### src/rtl/ibuf_offset_cal.sv
// Input-offset trim calibration sequencer for a differential I/O buffer.
// Optional feature macro: IBUF_CAL_TWO_PASS_EN (adds a centering down-sweep).
module ibuf_offset_cal #(
  parameter int SETTLE_CYCLES = 8,
  parameter int SAMPLES       = 16
) (
  input  logic       clk,
  input  logic       rst_n,
  input  logic       start,
  input  logic       ibuf_o,
  output logic [3:0] osc,
  output logic [1:0] osc_en,
  output logic       busy,
  output logic       done,
  output logic       err,
  output logic [3:0] cal_code
);

  localparam int CW = $clog2(SAMPLES) + 1;
  localparam int NW = $clog2(SAMPLES);
  localparam int SW = $clog2(SETTLE_CYCLES + 1);

  typedef enum logic [2:0] {IDLE, APPLY, SETTLE, SAMPLE, EVAL, FINISH} state_t;

  state_t          r_state;
  logic [3:0]      r_idx;
  logic [SW-1:0]   r_settle;
  logic [NW-1:0]   r_samp;
  logic [CW-1:0]   r_ones;
  logic [3:0]      r_osc;
  logic [1:0]      r_oscEn;
  logic            r_busy;
  logic            r_done;
  logic            r_err;
  logic [3:0]      r_calCode;
`ifdef IBUF_CAL_TWO_PASS_EN
  logic            r_down;
  logic [3:0]      r_edge;
  logic            w_nextDown;
  logic [4:0]      w_centerSum;
`endif

  logic            w_hit;
  logic            w_major;
  logic            w_finish;
  logic            w_ok;
  logic [3:0]      w_resIdx;
  logic [3:0]      w_nextIdx;
  logic [3:0]      w_resCode;

  // Step index 0..14 -> sign/magnitude trim, most negative first.
  function automatic logic [3:0] codeOf(input logic [3:0] i);
    if (i < 4'd7)       codeOf = {1'b0, 3'(4'd7 - i)};
    else if (i == 4'd7) codeOf = 4'b0000;
    else                codeOf = {1'b1, 3'(i - 4'd7)};
  endfunction

  assign w_hit   = (ibuf_o === 1'b1);
  assign w_major = (r_ones > CW'(SAMPLES / 2));

  always_comb begin
    w_finish  = 1'b0;
    w_ok      = 1'b0;
    w_resIdx  = 4'd0;
    w_nextIdx = r_idx;
`ifdef IBUF_CAL_TWO_PASS_EN
    w_nextDown  = r_down;
    w_centerSum = ({1'b0, r_edge} + {1'b0, r_idx} + 5'd1) >> 1;
    if (!r_down) begin
      if (w_major) begin
        if (r_idx == 4'd0) begin
          w_finish = 1'b1;
        end else begin
          w_nextDown = 1'b1;
          w_nextIdx  = 4'd14;
        end
      end else if (r_idx == 4'd14) begin
        w_finish = 1'b1;
      end else begin
        w_nextIdx = r_idx + 4'd1;
      end
    end else begin
      if (!w_major) begin
        w_finish = 1'b1;
        if (r_idx < r_edge) begin
          w_ok     = 1'b1;
          w_resIdx = w_centerSum[3:0];
        end
      end else if (r_idx == 4'd0) begin
        w_finish = 1'b1;
      end else begin
        w_nextIdx = r_idx - 4'd1;
      end
    end
`else
    if (w_major) begin
      w_finish = 1'b1;
      w_ok     = (r_idx != 4'd0);
      w_resIdx = r_idx;
    end else if (r_idx == 4'd14) begin
      w_finish = 1'b1;
    end else begin
      w_nextIdx = r_idx + 4'd1;
    end
`endif
    w_resCode = w_ok ? codeOf(w_resIdx) : 4'b0000;
  end

  // Outputs are loaded on state entry so they are valid in the state's first cycle.
  always_ff @(posedge clk) begin
    if (!rst_n) begin
      r_state   <= IDLE;
      r_idx     <= 4'd0;
      r_settle  <= '0;
      r_samp    <= '0;
      r_ones    <= '0;
      r_osc     <= 4'b0000;
      r_oscEn   <= 2'b00;
      r_busy    <= 1'b0;
      r_done    <= 1'b0;
      r_err     <= 1'b0;
      r_calCode <= 4'b0000;
`ifdef IBUF_CAL_TWO_PASS_EN
      r_down    <= 1'b0;
      r_edge    <= 4'd0;
`endif
    end else begin
      case (r_state)
        IDLE: begin
          r_done <= 1'b0;
          if (start) begin
            r_state <= APPLY;
            r_idx   <= 4'd0;
            r_err   <= 1'b0;
            r_busy  <= 1'b1;
            r_osc   <= codeOf(4'd0);
            r_oscEn <= 2'b11;
`ifdef IBUF_CAL_TWO_PASS_EN
            r_down  <= 1'b0;
`endif
          end
        end
        APPLY: begin
          r_settle <= SW'(SETTLE_CYCLES - 1);
          r_state  <= SETTLE;
        end
        SETTLE: begin
          if (r_settle == '0) begin
            r_state <= SAMPLE;
            r_samp  <= NW'(SAMPLES - 1);
            r_ones  <= '0;
          end else begin
            r_settle <= r_settle - 1'b1;
          end
        end
        SAMPLE: begin
          r_ones <= r_ones + CW'(w_hit);
          if (r_samp == '0) r_state <= EVAL;
          else              r_samp  <= r_samp - 1'b1;
        end
        EVAL: begin
          if (w_finish) begin
            r_state   <= FINISH;
            r_calCode <= w_resCode;
            r_err     <= ~w_ok;
            r_osc     <= w_resCode;
            r_oscEn   <= 2'b00;
            r_busy    <= 1'b0;
            r_done    <= 1'b1;
          end else begin
            r_state <= APPLY;
            r_idx   <= w_nextIdx;
            r_osc   <= codeOf(w_nextIdx);
`ifdef IBUF_CAL_TWO_PASS_EN
            if (!r_down && w_nextDown) r_edge <= r_idx;
            r_down <= w_nextDown;
`endif
          end
        end
        FINISH: begin
          r_done  <= 1'b0;
          r_state <= IDLE;
        end
        default: r_state <= IDLE;
      endcase
    end
  end

  assign osc      = r_osc;
  assign osc_en   = r_oscEn;
  assign busy     = r_busy;
  assign done     = r_done;
  assign err      = r_err;
  assign cal_code = r_calCode;

endmodule

### config.mk
export PLATFORM = asap7
export DESIGN_NAME = ibuf_offset_cal
export DESIGN_NICKNAME = d
export VERILOG_FILES = /design/src/rtl/ibuf_offset_cal.sv
export SDC_FILE = /design/constraint.sdc
export NUM_CORES = 1
export LEC_CHECK = 0
export ABC_AREA = 1
export BUFFER_PORTS_ARGS = -buffer_cell BUFx4_ASAP7_75t_R
export CORE_MARGIN = 1
export CORE_UTILIZATION = 64
export CORNER = TC
export DETAILED_ROUTE_END_ITERATION = 12
export PLACE_DENSITY_LB_ADDON = 0.25
export SLEW_MARGIN = 0
export SYNTH_ARGS = -nofsm -noshare
export SYNTH_HDL_FRONTEND = slang
export SYNTH_SLANG_ARGS = --single-unit
export TNS_END_PERCENT = 100
### constraint.sdc
# times in ps, capacitances in fF
create_clock -name clk -period 630 [get_ports clk]
set_input_delay 94.5 -clock clk [delete_from_list [all_inputs] [get_ports clk]]
set_output_delay 94.5 -clock clk [all_outputs]
set_load 5 [all_outputs]
==> impl_results.md, run 1 <==
- Status: finished clean
- Async set or reset register ratio after synthesis: 0%
- Post-Syn Nets: 241
- Post-synth top cells: INVx1 (35), DFFHQNx1 (31), NOR2x1 (27)
- Reg2reg setup slack: approximately 320 ps
- Final ANT Viol Nets: 0
- Top cells by area, synth: DFFHQNx1 (32%), AOI21x1 (8.7%), NOR2x1 (8.4%), NAND2x1 (7.4%), AO21x1 (5.9%)
- Floorplan row count: 24
- Hold_ws: about 66 ps
- Clock Latency Late Sink: 51 ps
- Initial Utilization: around 66%
- M4 WL: 32 um
- Routed length on M2: between 150 and 200 um
- Min Tclk post-route: 307.3 ps
- Layout cell share with drive strength beyond 1: 27.95%
- WP data required: 670 ps
- Max-cap violation count: 0
- Cts repair resizes: 0
- Area growth syn-to-layout: 12.42%
- Hold/Removal Path Class: reg2reg
- Die Y: ~8.6 um
- R2R depth: 7
- Worst path most repeated cell: NAND2x2
- Maximum vdd drop: 0.001786 V
- First-iteration detailed-routing DRC count: 19
- Worst R2R End: r_idx[2]
- Layout Nets: 257
- DR WL/cell: 1.440 um
- CTS H-tree depth: 2
- Final Cycle Share: roughly half
- Worst r2r src: r_ones[2]
- Total track usage: 7.709%
- Worst-path fanout max: 9
- Worst-path clk slew: ~30 ps
- Fill count: 220
- FF+latch count, synth: 31
- # hold bufs at CTS: 0
- Yosys top cell by area: DFFHQNx1
- DR DRC count: 0
- Synth warnings: 1
- CTS Buf Count: 5
- Ys flop type: DFFHQNx1
- Slew of the pin with the lowest slew margin: between 150 and 200 ps
- Gr ovfl total: 0
- CP max-delay cell: DFFHQNx1
- Clock sinks: 31
- Cells after DPL: 294
- Yosys cell types: 27
- Dpl hpwl: 333.4 um
- Core area: 42.69 um2
- Synthesized area: 28.18 um2
- Pin count of the biggest net entering global routing: 18
- Via/cell ratio: 6.298
- Post-Layout Cell Count: between 300 and 400
- Vias post-DR: 1902
- Static Leakage: 30.16 nW
- Number of global-route vias before repair: 1706
- Sequential fraction of the synthesis area: 32.07%
- Final GP Congestion: 0.4881
- Clock skew: 3.968 ps
- Multi-input gate area: 16.58 um2
- Worst Hold Endpoint: r_settle[1]
- Syn_area_per_cell: 0.1189 um2
- CP peak stage delay: between 80 and 90 ps
- Yosys top cell area share: 32.07%
- Seq. cell area: 9.040 um2
- P per Cell Area: roughly 8200 nW/um2
- Die width: 8.635 um
- RSZ-0062 raised after global routing: false
- HP Start: r_settle[1]
- Fmax: 3255 MHz
- CP cell instances: NAND3x2 -> AOI21x1 -> NAND2x2 -> NAND2x2 -> NAND2x2 -> AO21x1 -> AND2x4
- Setup bufs post-CTS: 0
- Routed WL: 435 um
- M3 wire len: ~220 um
- Longest Clk Path Bufs: 2
- Final Max Slew Viols: 0
- Final Hold Viols: 0
- Ant diodes: 0
- Relative slew slack: between 50 and 60%
- WHS Path Cells: 1
- I/O pins: 17
- Most common cell in the netlist: INVx1
- TritonCTS clock tree: done
- CP Launch Type: flop
- Full die area: 74.56 um2
- First-pass GRT wire length: 741 um
- DRT Pass-1 Iters: 3
- Setup TNS after final layout: 0 ps
- WS Path Type: reg2reg
- Final setup violation count: 0
- Crit. End Element: flop
- CP arrival: 348 ps
- Clock root buffer: BUFx2
- Port bufs: 16
- Cells after synthesis: ~240
## state kept, by name, summed over array words and instances, names as in the netlist
| register | cells |
|---|---|
| r_ones | 5 |
| cal_code | 4 |
| r_samp | 4 |
| osc_en | 1 |
| r_settle | 4 |
| done | 1 |
| osc | 4 |
| r_idx | 4 |
| err | 1 |
| r_state | 3 |
## cell families (layout without fill, tap and decap cells)
kind of cell	after synthesis	count (layout)	synth area share, %
and+or+nand+nor	85	85	29.44
AOI/OAI and AO/OA	67	67	25.97
buffers and inverters	48	65	9.105
DFF	31	31	32.07
xor gates and xnor gates	6	6	3.414
## routing by layer
layer	track usage (%)	part of all wire [%]
M2	16.58	38
M3	15.73	51
M4	1.905	7.4
M5	3.136	2.8
M6	0	0
M7	0	0
## layout make-up
type | count | share of cell area [%]
Multi-Input combinational cell | 158 | 52.32
Sequential cell | 31 | 28.53
Inverter | 41 | 6.167
Timing Repair Buffer | 16 | 5.154
Tap cell | 48 | 4.418
Clock buffer | 8 | 3.405
## critical path: cells and delay by family, from the launching register on
family,cells,cell delay [ps]
DFF,1,84
and+or+nand+nor,5,141
AOI/OAI and AO/OA,2,65
## power breakdown
| group | internal (mW) | leakage, nW | switching [mW] |
|---|---|---|---|
| Combinational | 0.0477 | 21.9 | 0.0681 |
| Sequential | 0.0802 | 6.87 | 0.0102 |
| Clock | 0.0319 | 1.43 | 0.0207 |
| Total | 0.160 | 30.2 | 0.0991 |
## placed cells by master (no fill, tap or decap)
| cell | n |
|---|---|
| AOI21x1 | 21 |
| AOI211x1 | 1 |
| XOR2x2 | 6 |
| NAND2x2 | 4 |
| BUFx4 | 16 |
| OA21x2 | 10 |
| BUFx24 | 1 |
| OR3x1 | 1 |
| NAND3x2 | 2 |
| INVx5 | 1 |
| NOR2x1 | 27 |
| INVx1 | 35 |
| AND3x1 | 10 |
| AND2x2 | 13 |
| OAI22x1 | 2 |
| DFFHQNx1 | 31 |
| INVx4 | 1 |
| AND3x2 | 1 |
| INVx2 | 4 |
| OA211x2 | 4 |
| AND2x4 | 1 |
| BUFx10 | 1 |
| BUFx2 | 6 |
| OAI21x1 | 9 |
| NAND2x1 | 24 |
| NAND3x1 | 2 |
| AOI221x1 | 1 |
| AO21x1 | 19 |
## worst max-delay path by stage
stage                     startpoint        to  slack [ps]  depth (start not counted)
after floorplan                start  r_idx[1]         354                          8
after global placement         start  r_idx[1]         319                          9
after detailed placement       start  r_idx[1]         314                          9
after CTS                  r_ones[2]  r_idx[2]         326                          7
after global routing       r_ones[2]  r_idx[2]         313                          7
final                      r_ones[2]  r_idx[2]         323                          7
## metrics by stage
stage / area (um2) / power (mW) / worst slack (ps) / util, %
2_1_floorplan: 28.18 / 0.1924 / 353.9 / -
4_1_cts: 31.68 / 0.2595 / 326.1 / 74.21
5_1_grt: 31.68 / 0.2675 / 313.1 / 74.21
3_5_place_dp: 30.60 / 0.2084 / 314.3 / 71.69
3_3_place_gp: 30.60 / 0.2074 / 318.5 / 71.69
6_report: 31.68 / 0.2590 / 322.7 / 74.21
No activity file was read; power rests on OpenSTA's default activity.
==> inputs of run 2 (changes only) <==
Settings changed: CORE_UTILIZATION 64 to 54.
Clock period 630 ps to 250 ps, I/O delays scaled along.
==> run 2 against run 1 <==
Compared with the run above: the flow now finishes with violations (setup timing); via count up 8.5%; power grew to 2.8 times the previous value; first-iteration DRC count down 5.3%; sequential cell count did not move; wire length up 11%; global-route usage fell by 0.14 points; sequential power rose by 150%; setup slack worse by 320 ps; critical path depth increased by 2; worst hold slack worse by 45 ps; non-clock buffer count rose by 51; largest power group unchanged.
==> impl_results.md, run 2 (synthesis gave the netlist of run 1 again) <==
- Final GP Congestion: about 0.53
- Slew of the pin with the lowest slew margin: slightly below 50 ps
- Fin util: 73.37%
- M3 wire len: 254 um
- Fill count: 279
- Vias post-DR: 2063
- Clock root buffer: BUFx2
- Worst r2r src: r_ones[1]
- P per Cell Area: 19700 nW/um2
- Die Y: 9.224 um
- DRT Pass-1 Iters: 3
- Longest Clk Path Bufs: 2
- Final setup violation count: 2
- GR M2 Demand/Resource: 15.88%
- Most frequent cells in the layout: BUFx3 (48), INVx1 (32), DFFHQNx1 (30)
- Commonest non-fill, non-tap cell in the layout: BUFx3
- Final Cycle Share: 100.8%
- M4 WL: 29 um
- Final ANT Viol Nets: 0
- Full die area: 85.08 um2
- I/O pins: 17
- Max FFs per register: 5
- HP Start: rst_n
- Number of global-route vias before repair: 1979
- RSZ-0062 raised after global routing: true
- Dpl hpwl: 388 um
- Layout cell share with drive strength beyond 1: a little over two fifths
- Multi-input gate area: between 15 and 20 um2
- DR DRC count: 0
- Total power: 728.5 uW
- Worst-path clk slew: 34 ps
- Layout Nets: 308
- First-pass GRT wire length: 843 um
- Area growth syn-to-layout: 31.25%
- TritonCTS clock tree: done
- CP peak stage delay: a little under 70 ps
- CTS H-tree depth: 2
- Violated checks: setup timing
- Ant diodes: 0
- Floorplan row count: 26
- Final Instance Area: 36.99 um2
- Hold/Removal Path Class: in2reg
- Crit. End Element: flop
- Core area: about 50 um2
- Status: finished, violations left
- R2R depth: 9
- Placed cell areas: between 30 and 40 um2
- Via/cell ratio: just under 6
- Maximum vdd drop: 0.004802 V
- CP Launch Type: flop
- Clock skew: 5.390 ps
- Seq. cell area: 9.054 um2
- WHS Path Cells: 2
- Port bufs: 16
- Clock Latency Late Sink: ~52 ps
- Gr ovfl total: 0
- Final Max Slew Viols: 0
- Clock sinks: 31
- Fmax: 3970 MHz
- WP data required: between 200 and 300 ps
- Setup TNS after final layout: -2.631 ps
- Relative slew slack: between 80% and 90%
- Routed length on M2: between 150 and 200 um
- Max-cap violation count: 0
- CP cell instances: BUFx3 -> AND2x4 -> AOI21x1 -> OAI21x1 -> AOI21x1 -> NOR2x1 -> NAND2x1 -> NAND3x1 -> AOI21x1
- Pin count of the biggest net entering global routing: 18
- Static Leakage: 40.91 nW
- First-iteration detailed-routing DRC count: 18
- WS Path Type: reg2reg
- Routed WL: 482 um
- Initial Utilization: 55.90%
- Final Hold Viols: 0
- Worst path most repeated cell: AOI21x1
- Total track usage: under 10%
- Worst setup margin: -1.920 ps
- Most used routing layer: M3
- Min Tclk post-route: 251.9 ps
- Grt M4 use: ~2.1%
- DR WL/cell: 1.350 um
- # hold bufs at CTS: 0
- CP arrival: 288 ps
- Setup crit start: r_ones[1]
- Die width: 9.224 um
- M3 Usage GRT: 16.17%
- CP max-delay cell: DFFHQNx1
- Worst-path fanout max: 3
- CTS Buf Count: 5
- Reg with most FFs: r_ones
[run 2: per-layer routing]
metal / part of all wire (%) / up-vias
M5: 2.3 / 0
M2: 39 / 1098
M3: 53 / 65
M6: 0 / 0
M1: - / 887
M4: 6.0 / 13
M7: 0 / -
[run 2: layout make-up]
| type | instances | share of cell area (%) |
|---|---|---|
| Timing Repair Buffer | 67 | 16.95 |
| Tap cell | 52 | 4.099 |
| Multi-Input combinational cell | 158 | 46.16 |
| Sequential cell | 31 | 24.48 |
| Clock buffer | 8 | 2.917 |
| Inverter | 41 | 5.400 |
[run 2: worst max-delay path: cells and delay by family, from the launching register on]
kind / cells / cell delay, ps
DFF: 1 / 69
AOI/OAI and AO/OA: 4 / 74
and+or+nand+nor: 4 / 63
buffers and inverters: 1 / 30
[run 2: where the power goes]
part           switching (mW)  leakage (nW)  internal (mW)
Clock                  0.0525          1.43         0.0805
Sequential             0.0207          6.92          0.202
Combinational           0.195          32.6          0.177
[run 2: path summary, 6_finish.rpt]
path	to	slack, ps
hold reg to reg	r_samp[3]	66
setup / recovery	osc[2]	-2
hold / removal	r_samp[1]	21
setup reg to reg	osc[2]	-2
[run 2: metrics by stage]
step / hold slack, ps / setup slack (ps) / cells
after global placement: 66.24 / -4.811 / 339
final: 21.02 / -1.920 / 357
after CTS: 21.95 / -0.4678 / 354
after detailed placement: 66.64 / -8.556 / 339
after global routing: 19.96 / -10.43 / 357
after floorplan: 52.27 / -16.82 / 237
[run 2: what timing repair did]
| action | CTS | global route |
|---|---|---|
| pin swaps | 10 | 9 |
| setup buffers | 7 | 3 |
| setup endpoints to repair | 5 | 14 |
| cloned | 0 | 0 |
| resized for setup | 1 | 7 |
